==> config.mk <==
export PLATFORM = asap7
export DESIGN_NAME = tx_data_framer
export DESIGN_NICKNAME = d
export VERILOG_FILES = /design/src/rtl/tx_data_framer.sv
export SDC_FILE = /design/constraint.sdc
export NUM_CORES = 1
export LEC_CHECK = 0
export ABC_AREA = 0
export BUFFER_PORTS_ARGS = -buffer_cell BUFx4_ASAP7_75t_R
export CAP_MARGIN = 20
export CORE_UTILIZATION = 50
export CORNER = TC
export DETAILED_ROUTE_END_ITERATION = 7
export GPL_TIMING_DRIVEN = 0
export PLACE_DENSITY = 0.71
export SYNTH_ARGS = -nofsm -noshare
export SYNTH_HDL_FRONTEND = slang
export SYNTH_SLANG_ARGS = --single-unit
==> constraint.sdc <==
# times in ps, capacitances in fF
create_clock -name Clk -period 756 [get_ports Clk]
set_clock_uncertainty 5 [all_clocks]
set_input_delay 151.2 -clock Clk [delete_from_list [all_inputs] [get_ports Clk]]
set_output_delay 151.2 -clock Clk [all_outputs]
set_load 1 [all_outputs]
==> src/rtl/tx_data_framer.sv <==
// 802.11a DATA-field framer: SERVICE, PSDU, tail and pad bits, scrambled with x^7+x^4+1.
// The pad count is derived from symbol-counter wraps, so no divider is needed.
module tx_data_framer #(
  parameter int unsigned LEN_W        = 12,
  parameter int unsigned SERVICE_BITS = 16,
  parameter int unsigned TAIL_BITS    = 6
) (
  input  logic             Clk,
  input  logic             Reset,
  input  logic             Start,
  input  logic [3:0]       Rate,
  input  logic [LEN_W-1:0] Length,
  input  logic [6:0]       Seed,
  input  logic             in_bit,
  input  logic             in_valid,
  output logic             in_ready,
  output logic             out_bit,
  output logic             out_valid,
  input  logic             out_ready,
  output logic             out_sym_start,
  output logic             out_last,
  output logic             busy,
  output logic             done,
  output logic             rate_err,
  output logic [8:0]       num_pads
);

  localparam int unsigned FLD_W0 = LEN_W + 3;
  localparam int unsigned FLD_W  = (FLD_W0 > 8) ? FLD_W0 : 8;

  typedef enum logic [2:0] {
    S_IDLE,
    S_SERVICE,
    S_PSDU,
    S_TAIL,
    S_PAD
  } state_e;

  state_e           state_q;
  logic [6:0]       scr_q;
  logic [6:0]       scr_d;
  logic [FLD_W-1:0] fld_cnt_q;
  logic [7:0]       sym_cnt_q;
  logic [7:0]       ndbps_q;
  logic [LEN_W-1:0] len_q;
  logic             done_q;
  logic             rate_err_q;
  logic [8:0]       num_pads_q;

  logic             fb_c;
  logic             data_c;
  logic             out_valid_c;
  logic             in_ready_c;
  logic             xfer_c;
  logic             sym_wrap_c;
  logic             fld_last_c;
  logic [FLD_W-1:0] psdu_bits_c;

  // Data bits per OFDM symbol for each RATE code; 0 flags an unsupported code.
  function automatic logic [7:0] rate_ndbps(input logic [3:0] r);
    logic [7:0] n;
    case (r)
      4'b1101: n = 8'd24;
      4'b1111: n = 8'd36;
      4'b0101: n = 8'd48;
      4'b0111: n = 8'd72;
      4'b1001: n = 8'd96;
      4'b1011: n = 8'd144;
      4'b0001: n = 8'd192;
      4'b0011: n = 8'd216;
      default: n = 8'd0;
    endcase
    return n;
  endfunction

  assign fb_c        = scr_q[6] ^ scr_q[3];
  assign scr_d       = {scr_q[5:0], fb_c};
  assign psdu_bits_c = FLD_W'({len_q, 3'b000});
  assign sym_wrap_c  = (sym_cnt_q == 8'(ndbps_q - 8'd1));

  // Handshake and data source for the current field.
  always_comb begin
    out_valid_c = 1'b0;
    in_ready_c  = 1'b0;
    data_c      = 1'b0;
    fld_last_c  = 1'b0;
    case (state_q)
      S_SERVICE: begin
        out_valid_c = 1'b1;
        fld_last_c  = (fld_cnt_q == FLD_W'(SERVICE_BITS - 1));
      end
      S_PSDU: begin
        out_valid_c = in_valid;
        in_ready_c  = out_ready;
        data_c      = in_bit;
        fld_last_c  = (fld_cnt_q == psdu_bits_c - FLD_W'(1));
      end
      S_TAIL: begin
        out_valid_c = 1'b1;
        fld_last_c  = (fld_cnt_q == FLD_W'(TAIL_BITS - 1));
      end
      S_PAD: begin
        out_valid_c = 1'b1;
      end
      default: ;
    endcase
  end

  assign xfer_c = out_valid_c && out_ready;

  always_ff @(posedge Clk) begin
    if (Reset) begin
      state_q    <= S_IDLE;
      scr_q      <= 7'h7F;
      fld_cnt_q  <= '0;
      sym_cnt_q  <= '0;
      ndbps_q    <= '0;
      len_q      <= '0;
      done_q     <= 1'b0;
      rate_err_q <= 1'b0;
      num_pads_q <= '0;
    end else begin
      done_q     <= 1'b0;
      rate_err_q <= 1'b0;
      if (state_q == S_IDLE) begin
        if (Start) begin
          if (rate_ndbps(Rate) == 8'd0) begin
            rate_err_q <= 1'b1;
          end else begin
            ndbps_q   <= rate_ndbps(Rate);
            len_q     <= Length;
            scr_q     <= (Seed == 7'd0) ? 7'h7F : Seed;
            fld_cnt_q <= '0;
            sym_cnt_q <= '0;
            state_q   <= S_SERVICE;
          end
        end
      end else if (xfer_c) begin
        scr_q     <= scr_d;
        sym_cnt_q <= sym_wrap_c ? 8'd0 : 8'(sym_cnt_q + 8'd1);
        fld_cnt_q <= fld_last_c ? '0 : FLD_W'(fld_cnt_q + FLD_W'(1));
        case (state_q)
          S_SERVICE: if (fld_last_c) state_q <= (len_q == '0) ? S_TAIL : S_PSDU;
          S_PSDU:    if (fld_last_c) state_q <= S_TAIL;
          S_TAIL: begin
            if (fld_last_c) begin
              // Bits still needed to close the current symbol.
              num_pads_q <= 9'(8'(ndbps_q - 8'd1 - sym_cnt_q));
              if (sym_wrap_c) begin
                state_q <= S_IDLE;
                done_q  <= 1'b1;
              end else begin
                state_q <= S_PAD;
              end
            end
          end
          S_PAD: begin
            if (sym_wrap_c) begin
              state_q <= S_IDLE;
              done_q  <= 1'b1;
            end
          end
          default: state_q <= S_IDLE;
        endcase
      end
    end
  end

  assign in_ready      = in_ready_c;
  assign out_valid     = out_valid_c;
  assign out_bit       = (state_q == S_SERVICE || state_q == S_PSDU || state_q == S_PAD) ?
                         (data_c ^ fb_c) : 1'b0;
  assign out_sym_start = out_valid_c && (sym_cnt_q == 8'd0);
  assign out_last      = out_valid_c && sym_wrap_c &&
                         ((state_q == S_PAD) || (state_q == S_TAIL && fld_last_c));
  assign busy          = (state_q != S_IDLE);
  assign done          = done_q;
  assign rate_err      = rate_err_q;
  assign num_pads      = num_pads_q;

endmodule
==> results of run 1 <==
-- stage by stage --
stage	area, um2	hold slack (ps)	setup slack (ps)	power [mW]
after global placement	64.5	61.4	225	0.222
after floorplan	57.8	59.7	264	0.205
after global routing	66.1	65.8	143	0.299
final	66.1	62.6	155	0.289
after detailed placement	64.5	63.1	224	0.223
after CTS	66.1	63.3	153	0.290
-- sequential cells by signal, indices dropped and copies added, names as in the netlist --
signal	cells
rate_err	1
len_q	12
num_pads	8
done	1
fld_cnt_q	15
sym_cnt_q	8
scr_q	7
ndbps_q	6
state_q	3
-- critical path: stages, from the launching register on --
cell and delay, ps:
DFFHQNx1 74, AND5x2 58, AND4x2 46, XNOR2x1 27, AND4x1 35, AO211x2 31
AND3x1 27, AND4x2 35, OA21x2 23, BUFx4 24
-- cell usage after synthesis, types with 13 or more instances --
master / count
OR3x1: 21
NAND2x1: 37
OA21x2: 17
NOR2x1: 16
DFFHQNx1: 61
AND4x2: 14
OA211x2: 30
BUFx2: 20
AO21x1: 33
AND3x1: 24
INVx1: 47
OAI21x1: 13
XOR2x2: 14
XNOR2x2: 16
-- cells by family (layout without fill, tap and decap cells) --
family / after synthesis / count (layout) / share of synthesized area (%)
compound gates: 111 / 111 / 21.0
xor+xnor: 32 / 32 / 8.93
fa+ha+maj: 4 / 4 / 1.41
buf+inv: 79 / 138 / 8.95
flops: 61 / 61 / 30.8
other cells: 1 / 1 / 0.0756
simple gates: 168 / 168 / 28.9
-- layout make-up --
class,count,area (um2),share of cell area [%]
Clock buffer,16,1.65,2.49
Multi-Input combinational cell,315,34.8,52.6
Buffer,32,3.12,4.72
Sequential cell,61,17.8,26.9
Inverter,47,2.06,3.11
Tap cell,78,2.27,3.44
Timing Repair Buffer,43,4.39,6.64
Tie cell,1,0.0437,0.0661
-- metal layers --
layer  vias to the layer above  wire, um  track usage [%]
M7                           -         0                0
M2                        2279       480             21.0
M1                        1687         -                -
M3                         203       520             16.3
M5                           0        32             3.26
M6                           0         0                0
M4                          32        88             2.50
-- placed cells by master (no fill, tap or decap), types with 4 or more instances in the layout --
cell | netlist | routed
AND2x2 | 10 | 10
AND3x1 | 24 | 24
AND4x1 | 8 | 8
AND4x2 | 14 | 14
AO21x1 | 33 | 33
AOI21x1 | 10 | 10
BUFx2 | 20 | 24
BUFx4 | 0 | 52
BUFx6f | 6 | 6
DFFHQNx1 | 61 | 61
FAx1 | 4 | 4
INVx1 | 47 | 47
NAND2x1 | 37 | 37
NOR2x1 | 16 | 16
OA211x2 | 30 | 30
OA21x2 | 17 | 17
OAI21x1 | 13 | 13
OR2x2 | 6 | 6
OR2x4 | 4 | 4
OR3x1 | 21 | 21
OR4x1 | 9 | 9
OR5x1 | 5 | 5
XNOR2x2 | 16 | 16
XOR2x2 | 14 | 14
-- path summary, 6_finish.rpt --
kind / from / endpoint / slack (ps)
hold / removal: num_pads[2] / num_pads[2] / 63
hold reg to reg: num_pads[2] / num_pads[2] / 63
setup / recovery: len_q[2] / out_last / 155
setup reg to reg: len_q[2] / fld_cnt_q[8] / 331
-- power groups by stage --
| stage | Clock, mW | Combinational [mW] | Sequential [mW] |
|---|---|---|---|
| after floorplan | 0 | 0.0869 | 0.118 |
| after global placement | 0 | 0.104 | 0.118 |
| after global routing | 0.0743 | 0.110 | 0.115 |
| after CTS | 0.0706 | 0.105 | 0.115 |
| after detailed placement | 0 | 0.104 | 0.119 |
| final | 0.0700 | 0.105 | 0.115 |
==> run summary, run 1 <==
The run finished with clean final reports. Counting the fill cells in the layout gives 610. Of the total power, combinational logic draws 36.1%. Dividing total power by cell area gives a power density of 4370 mW/mm2. The clock passes through at most 2 buffers.

The number of input and output port buffers inserted is 43. Cells fill 58.7% of the core in the end. The tools report the number of buffers created by CTS as 9. The number of setup buffers added after CTS is 0. Including well taps, the total number of placed cells is 577.

Entering global routing, the biggest net connects 11 pins. The most area-hungry cell type in the Yosys netlist was DFFHQNx1. The mean instance size in the synthesized netlist is 0.127 um2, and the async set-reset flop share out of synthesis is 0%. The internal power is 0.198 mW, and the synthesized flop and latch total is 61.

The count of synthesis-stage warnings from yosys was 1. The logs give 4201 for the number of vias after detailed routing and 543 for the number of nets in the final layout. For this run, the number of standard cells in the final layout without fillers is 593.

The tools report the global-route wire length before repair as 1850 um. The logs give 3866 for the number of global-route vias before repair and 1.77 mV for the maximum vdd ir drop. The tools report the violation count after the first detailed-route iteration as 109. The clock-pin transition on the worst setup and hold timing paths is 20 ps. For the placeable core area, the log shows 113 um2.

In this run, post-CTS repair resized a total of 0 instances. At the pin with the least slew margin, the transition time is 71.5 ps. The final-report max-slew violation count was 0.

For this run, the register share of the synthesized area comes to 30.8%. The global routing usage summed across all routing layers came out at 8.76%. The most used flip-flop cell after synthesis is DFFHQNx1. Net switching is 31.5% of the power. For the worst flop-to-flop path, the logic depth is 9.

Buffers inserted to repair hold after CTS numbered 0. Wire length reported by the detailed router: 1120 um. Setup repair after global routing left no endpoint under its margin. For this design the top-level I/O count stands at 46. The tree is rooted in a BUFx4. After synthesis, the netlist uses 43 different library cells. TritonCTS built the clock tree. Compared with the post-synthesis result, the final layout area differs by 14.4%.

For this run, the top clock speed supported by timing is 1660 MHz. From bottom edge to top edge, the die measures 12.8 um. The run gives 600 ps as the data required time of the worst path. The worst setup path is launched from a flop. The tools report the sequential fraction of design power as 39.6%.

For the switching power summed over all nets, the log shows 0.0910 mW. Counting every instance in the synthesized netlist gives 456. The run gives 0 as the number of antenna repair diodes. The HPWL after detailed placement is 865 um. The H-tree depth is 3.

The final total negative setup slack was 0 ps; the die boundary width was 12.8 um. The effective utilization at floorplan is 51.4%, and the clock share of power is 24.2%. Cells with a size suffix above 1 make up 41.7% of the layout. The number of detailed-route iterations in the first pass is 4, and the number of failing setup endpoints in the final timing report is 0.

The antenna violation net count after detailed routing is 0, and the synthesized net count is 489. At the end of routability-driven placement, the weighted congestion stood at 0.544. The number of cells traversed by the worst hold path was 2. The category of the critical setup timing path was reg2out.

Summed over all cells, the static leakage comes to 65.1 nW. The arrival time at the worst endpoint is 445 ps, and the number of remaining DRC errors is 0. The floorplan has 39 rows. In the finished design, the share of the clock period the worst path needs comes to 79.5%.

The clock reaches the later pin of the worst-skew pair after 63 ps. The routed wirelength normalized by instance count is 1.89 um. The synthesized design devotes to its leading area cell type 30.8% of total area.

In this run the worst path has a maximum fanout of 8. Final hold violation count: 0. The tree built by TritonCTS fans out to 61 sinks. Max-cap violations in this run came to 0. The full die area came out at 163 um2. The smallest clock period supported by the final layout is computed as 601 ps. In the routed layout, each cell is associated on average with a via count of 7.08. Headroom to the max-slew limit came out at 77.7%. The worst setup path is captured at an output pin. The synthesized netlist occupies a cell area of 57.8 um2. Ranked by total cell area, the synthesized netlist is headed by DFFHQNx1, OA211x2, NAND2x1, AO21x1, XNOR2x2. In this run the worst hold path is classified as reg2reg.

The total overflow left after global routing is 0.
Note: power is estimated with default switching activity, not from simulation.
==> inputs of run 2 (changes only) <==
- PLACE_DENSITY: 0.71 -> 0.74
- clock period: 756 -> 508 ps (I/O delays scaled with it)
==> run 2 against run 1 <==
Against the previous run: the run now ends with negative setup slack unresolved; cell area increased by 2.6%; critical endpoint unchanged; critical path depth increased by 1; clock power increased by 61%; wire length increased by 0.18%; combinational power increased by 60%; setup slack got worse by 160 ps; worst hold slack got worse by 0.079 ps; sequential share of layout area decreased by 0.69 points; die area unchanged.
==> run summary, run 2 (synthesized netlist as in run 1, its figures left out) <==
The flow ran to the end, but the final reports show violations. The checks that failed: negative setup slack. The register with the most flip-flops in the layout has 15 of them.

The number of maximum-capacitance violations came out at 0. After routing, the total negative slack on setup checks comes to -4.65 ps. The average vias per placed instance was 6.98; the count of hold-fix buffers inserted at cts was 0.

After detailed routing, the total wire length is 1120 um. The power density over the cells works out to 6650 mW/mm2. Worst min-delay path category: reg2reg. The synthesis-to-finish area growth works out to 17.4%.

The number of cells on the worst reg-to-reg path is 12. After floorplanning, the core was sized to cover 113 um2. The endpoint identified for the worst register-to-register timing path is fld_cnt_q[11].

The full die area came out at 163 um2. Final-report max-slew violation count: 0. The worst setup path is captured at an output pin. The number of antenna diodes in the final layout is 0.

In this run the worst setup path begins at len_q[1]. On the critical path the largest part of the delay comes from simple AND/OR/NAND/NOR gates. Leaving out fill and tap cells, the most frequent cells in the layout are DFFHQNx1, BUFx4, INVx1.

The cell with the biggest individual delay on the critical path is DFFHQNx1. The tools report the post-route worst setup slack as -4.65 ps. Once layout is done, the placed cells without fillers occupy 67.9 um2. On the worst path, the slowest cell contributes a delay of 55 ps. The run gives 62 ps as the clock latency reported for the late side of the worst-skew pair. Pin count of the biggest net entering global routing: 11. The run gives 1 as the number of failing setup endpoints in the final timing report. The shortest period the worst path allows was 513 ps. The total leakage power is 68.3 nW. After detailed routing, the average wire length per cell comes to 1.85 um. In the finished design, the share of the clock period the worst path needs comes to 101%.

The tools report the end point of the critical path as out_last. Most frequent standard cell in the layout excluding fill and tap cells: DFFHQNx1. Summed over all layers, the global routing overflow is 0. The number of ports placed on the die boundary was 46; the antenna violation net count after detailed routing was 0. The deepest clock path buffer count was 2.

The layout cell share with drive strength beyond 1 is 44.0%. The number of remaining DRC errors was 0; the number of vias after detailed routing was 4246. The data required time of the worst path was 401 ps. The global-route wire length before repair is 1850 um.

STA classifies the critical path startpoint as a flop. Effective utilization at floorplan: 51.4%. The buffering stage count on the worst path with inverters included was 2; the routability congestion estimate from global placement was 0.552. The number of global-route vias before repair was 3951. TritonCTS created 9 clock buffers.

The tools report the floorplan row count as 39. The die boundary width works out to 12.8 um. The arrival time at the worst endpoint was 406 ps. Clock-pin transition on the worst setup and hold timing paths: 21 ps. The startpoint identified for the worst hold timing path is num_pads[2].

In this run the tightest slew margin relative to its limit is 77.9%. TritonCTS built the clock tree. The clock net in this run drives a total of 61 sinks.

For the maximum operating frequency, the log shows 1950 MHz. Detailed placement ended at an HPWL of 866 um. The final hold violation count is 0, and the vertical die dimension is 12.8 um. Counting flops per register, the top entry is fld_cnt_q. The number of detailed-route iterations in the first pass is 4. Along the worst path, the maximum fanout reaches 5.

In this run the cell area measured after placement is 64.5 um2. Setup repair after global routing could not meet its margin everywhere. The H-tree depth is 3, and the maximum vdd ir drop is 2.51 mV. Global routing used 8.69% of the available tracks. Counting buffers and inverters, the worst setup path is 10 cells deep. The root buffer cell was BUFx4. At the pin with the least slew margin, the transition time is 70.8 ps.

Setup slack on the worst reg-to-reg path comes out at 72 ps. During placement, the flow inserted port buffers numbering 43. In the final layout, the registers with the most flip-flops are fld_cnt_q x15, len_q x12. Traced cell by cell, the critical path runs through BUFx6f > AND5x2 > AND4x2 > XNOR2x1 > AND4x1 > AO211x2 > AND3x1 > AND4x2 > OA21x2 > BUFx6f. The startpoint identified for the worst register-to-register timing path is len_q[1]. The category of the critical setup timing path was reg2out. Number of nets in the final layout: 558.

The violation count after the first detailed-route iteration was 152.
run 2: cell types whose count changed in the layout (fill, tap and decap cells not counted), sizes merged:
cell  previous run  this run
BUF             91       104
INV             47        49
run 2: worst min path at each step:
stage,endpoint,slack [ps],cells after the start
floorplan,num_pads[2],60,2
global placement,num_pads[2],61,2
detailed placement,num_pads[2],63,2
CTS,rate_err,61,2
global route,rate_err,59,2
finish,num_pads[2],63,2
run 2: area by class of cell:
cell class,count,area (um2)
Clock inverter,2,0.146
Multi-Input combinational cell,315,35.0
Timing Repair Buffer,59,5.89
Clock buffer,14,1.68
Tap cell,78,2.27
Buffer,31,3.05
Inverter,47,2.06
Fill cell,636,44.7
Tie cell,1,0.0437
Sequential cell,61,17.8
run 2: routing by layer:
layer / routed length, um / part of all wire, % / global-route usage, % / up-vias
M1: - / - / - / 1718
M2: 479 / 43 / 21.3 / 2320
M3: 531 / 47 / 16.4 / 180
M4: 84 / 7.5 / 2.09 / 28
M5: 27 / 2.4 / 2.88 / 0
M6: 0 / 0 / 0 / 0
M7: 0 / 0 / 0 / -
run 2: through the flow:
stage | setup WS [ps] | power (mW) | util, % | cells | hold slack (ps)
2_1_floorplan | 65.4 | 0.304 | - | 456 | 59.7
3_3_place_gp | 27.8 | 0.330 | 57.3 | 577 | 61.3
3_5_place_dp | 27.5 | 0.332 | 57.3 | 577 | 62.8
4_1_cts | -2.28 | 0.450 | 59.8 | 602 | 61.2
5_1_grt | -13.4 | 0.466 | 60.3 | 608 | 58.8
6_report | -4.65 | 0.452 | 60.3 | 608 | 62.6
run 2: power by group:
| part | internal, mW | switching (mW) | leakage, nW |
|---|---|---|---|
| Sequential | 0.160 | 0.00972 | 13.5 |
| Clock | 0.0617 | 0.0517 | 2.29 |
| Combinational | 0.0889 | 0.0794 | 52.5 |
| Total | 0.311 | 0.141 | 68.3 |
run 2: worst register-to-register path: stages (launching register included):
cell	delay, ps
DFFHQNx1	55
BUFx6f	21
AND5x2	38
BUFx6f	22
AND5x2	45
XOR2x1	27
OR3x2	23
AOI211x1	23
BUFx3	28
AND5x2	34
OAI21x1	33
BUFx6f	34
AND4x2	35
run 2: what timing repair did:
item	4_1_cts	5_1_grt
setup endpoints to repair	1	1
gates resized for setup	7	0
pin swaps	4	2
setup buffers	10	6
cloned	0	0
==> inputs of run 3 (changes only) <==
==> constraint.sdc (replaced) <==
# times in ps, capacitances in fF
create_clock -name Clk -period 508 [get_ports Clk]
set_clock_uncertainty 5 [all_clocks]
set_input_delay 50.8 -clock Clk [delete_from_list [all_inputs] [get_ports Clk]]
set_output_delay 50.8 -clock Clk [all_outputs]
set_load 1 [all_outputs]
==> run 3 against run 2 <==
Against the previous run: the run now ends clean; fmax increased by 4.1%; cell area decreased by 2.0%; non-clock buffer count decreased by 13; wire length decreased by 1.3%; combinational power decreased by 7%; count of clock-buffer cells in the layout unchanged; critical path type unchanged.
==> run summary, run 3 (synthesized netlist as in run 1, its figures left out) <==
In this run the number of H-tree levels came out at 3. Entering global routing, the biggest net connects 11 pins. The shortest period the worst path allows works out to 492 ps.

The run finished with clean final reports. In this run the worst path has a maximum fanout of 8. The switching power as a share of total power works out to 31.3%. The period utilization was 96.9%; the number of vias after detailed routing was 4217.

In the global route stage, M2 resource usage came out at 21.1%. The count of hold-fix buffers inserted at cts is 0. TritonCTS built the clock tree.

During I/O placement, the number of pins put on the boundary was 46. CTS placed an instance of BUFx4 at the clock tree root. The synthesis-to-finish area growth is 15.0%.

The library cells used most frequently in the layout, excluding fill and tap cells, are DFFHQNx1, BUFx4, INVx1. The total area inside the core boundary comes to 113 um2. Combinational logic burns 35.6% of the power.

More flip-flops sit in one register than any other, and that register is fld_cnt_q. STA classifies the critical path endpoint as an output pin. After detailed routing, the average wire length per cell comes to 1.86 um.

In the final timing run, aggregate negative setup slack is 0 ps. The logs give 78.2% for the worst-case headroom to the max-slew limit and 39 for the floorplan row count. Detailed routing placed a total of 518 um of wire on M3. In this run, flip-flops and latches consume 38.7% of the power. In this run the static leakage power is 65.8 nW. The routability congestion estimate from global placement was 0.552. In this run the most used layer during global routing was M2. In this run the remaining antenna-violating nets after routing total 0. Power spread over the standard cell area amounts to 6620 mW/mm2. The first detailed-routing pass took 4 iterations.

The largest registers in the layout are fld_cnt_q x15, len_q x12. The estimated wirelength of the detail-placed design is 866 um. The run gives 163 um2 as the full die area. For the worst-skew pair, the clock arrives at the later sink with an insertion delay of 62 ps.

From bottom edge to top edge, the die measures 12.8 um. Routing usage on M3: 16.1%. The average vias per placed instance works out to 7.09.

The run gives 0 as the final hold violation count. The final layout contains routed wiring with a total length of 1110 um. STA puts the critical path data required time at 452 ps.

Global routing usage summed across all routing layers: 8.58%. The layout cell share with drive strength beyond 1 is 42.2%, and the effective utilization at floorplan is 51.4%. For this run, design rule violations remaining after detail routing come to 0.

Most frequent cell on the critical path: AND4x2. The worst min-delay path category was in2reg. The filler cell count in the final layout was 642. The tools report the critical path launch point type as a flop. The global-route wire length before repair is 1830 um. The clock-pin transition on the worst setup and hold timing paths came out at 20 ps. The category of the critical setup timing path is reg2out. Buffers placed on the I/O ports in this run total 43. For this run, the top clock speed supported by timing is 2030 MHz. The deepest clock path buffer count was 2.

The most frequent standard cell in the layout excluding fill and tap cells is DFFHQNx1. After the first detailed-routing iteration, the DRC count stood at 148. The pin slew with the least headroom to its limit is 69.7 ps. For this run, the share of the core covered by cells in the final layout is 59.1%.

The cell with the biggest individual delay on the critical path is DFFHQNx2. The maximum single-stage delay on the critical path works out to 72 ps. The arrival time at the worst endpoint came out at 437 ps.

The tool flagged a number of max-cap violations equal to 0. The maximum vdd ir drop was 2.50 mV; the number of buffers created by CTS was 9. The analysis attributes to net switching a power of 0.138 mW.

Internal power comes to 0.302 mW. For the final-report max-slew violation count, the log shows 0. The clock drives 61 sinks.

The flip-flop count of the largest register, all copies and words added is 15, and the number of nets in the final layout is 545. In the global route stage, M4 resource usage came out at 2.09%. For the routed length on M4, the log shows 89 um. Traced cell by cell, the critical path runs through AND5x2 > AND4x2 > XNOR2x1 > AND4x1 > AO211x2 > AND3x1 > AND4x2 > OA21x2 > BUFx4. The number of global-route vias before repair was 3907; the number of failing setup endpoints in the final timing report was 0.

The detailed router put a total of 471 um of wire on M2. Per report_power, the clock group accounts for 25.7% of the total. The repair_antennas step left the layout with diodes totalling 0. Setup repair after global routing left no endpoint under its margin. The tools report the overall overflow remaining after global route as 0.

The floorplan step set the die width to 12.8 um.
## run 3: changes by cell type in the layout (fill, tap and decap cells not counted)
cell and change:
DFFHQNx1 -1, AND2x4 -1, NAND2x2 -1, BUFx4 +1, AND3x2 -2, BUFx6f -2
NAND2x1 +1, BUFx2 +1, BUFx3 -13, DFFHQNx2 +1, AND3x1 +2, AND2x2 +1
## run 3: power by group through the flow
stage	Clock (mW)	Sequential [mW]	Combinational [mW]
6_report	0.113	0.170	0.157
5_1_grt	0.120	0.171	0.164
2_1_floorplan	0	0.175	0.129
3_5_place_dp	0	0.176	0.156
3_3_place_gp	0	0.176	0.154
4_1_cts	0.114	0.171	0.156
## run 3: worst paths after layout
check / startpoint / endpoint / slack [ps] / cells after the start
min reg2reg: num_pads[2] / num_pads[2] / 63 / 2
max reg2reg: len_q[2] / fld_cnt_q[11] / 81 / 9
max: len_q[2] / out_last / 16 / 9
min: Start / rate_err / 12 / 2
## run 3: through the flow
stage | std cells | hold slack [ps] | instance area, um2 | power, mW | worst slack, ps
after global routing | 595 | 8.00 | 66.5 | 0.455 | 1.60
after global placement | 577 | 61.3 | 64.5 | 0.330 | 78.6
after CTS | 593 | 10.4 | 66.3 | 0.441 | 8.15
after floorplan | 456 | 49.4 | 57.8 | 0.304 | 114
final | 595 | 12.3 | 66.5 | 0.440 | 15.6
after detailed placement | 577 | 62.8 | 64.5 | 0.332 | 77.4
## run 3: worst max-delay path, delay by kind of cell, from the launching register on
family	cells	cell delay (ps)
compound gates	2	54
buf+inv	1	23
simple gates	5	198
xor+xnor	1	27
flops	1	72
## run 3: final cells by class
type,instances,area (um2),area share (%)
clock inverters,2,0.146,0.219
multi-input cells,315,34.8,52.4
clock buffers,14,1.68,2.52
tie cells,1,0.0437,0.0658
inverters,47,2.06,3.09
well taps,78,2.27,3.42
repair buffers,45,4.56,6.86
flip-flops and latches,61,17.8,26.8
plain buffers,32,3.12,4.69
## run 3: timing repair
action                                  CTS  global route
endpoints found under the setup margin    0             1
hold endpoints to repair                  0             0
resized for setup                         0             1
setup buffers                             0             2
## run 3: layer usage
layer	vias to the layer above	share of wire (%)
M5	0	2.5
M1	1693	-
M3	211	47
M2	2284	43
M4	29	8.0
M6	0	0
M7	-	0
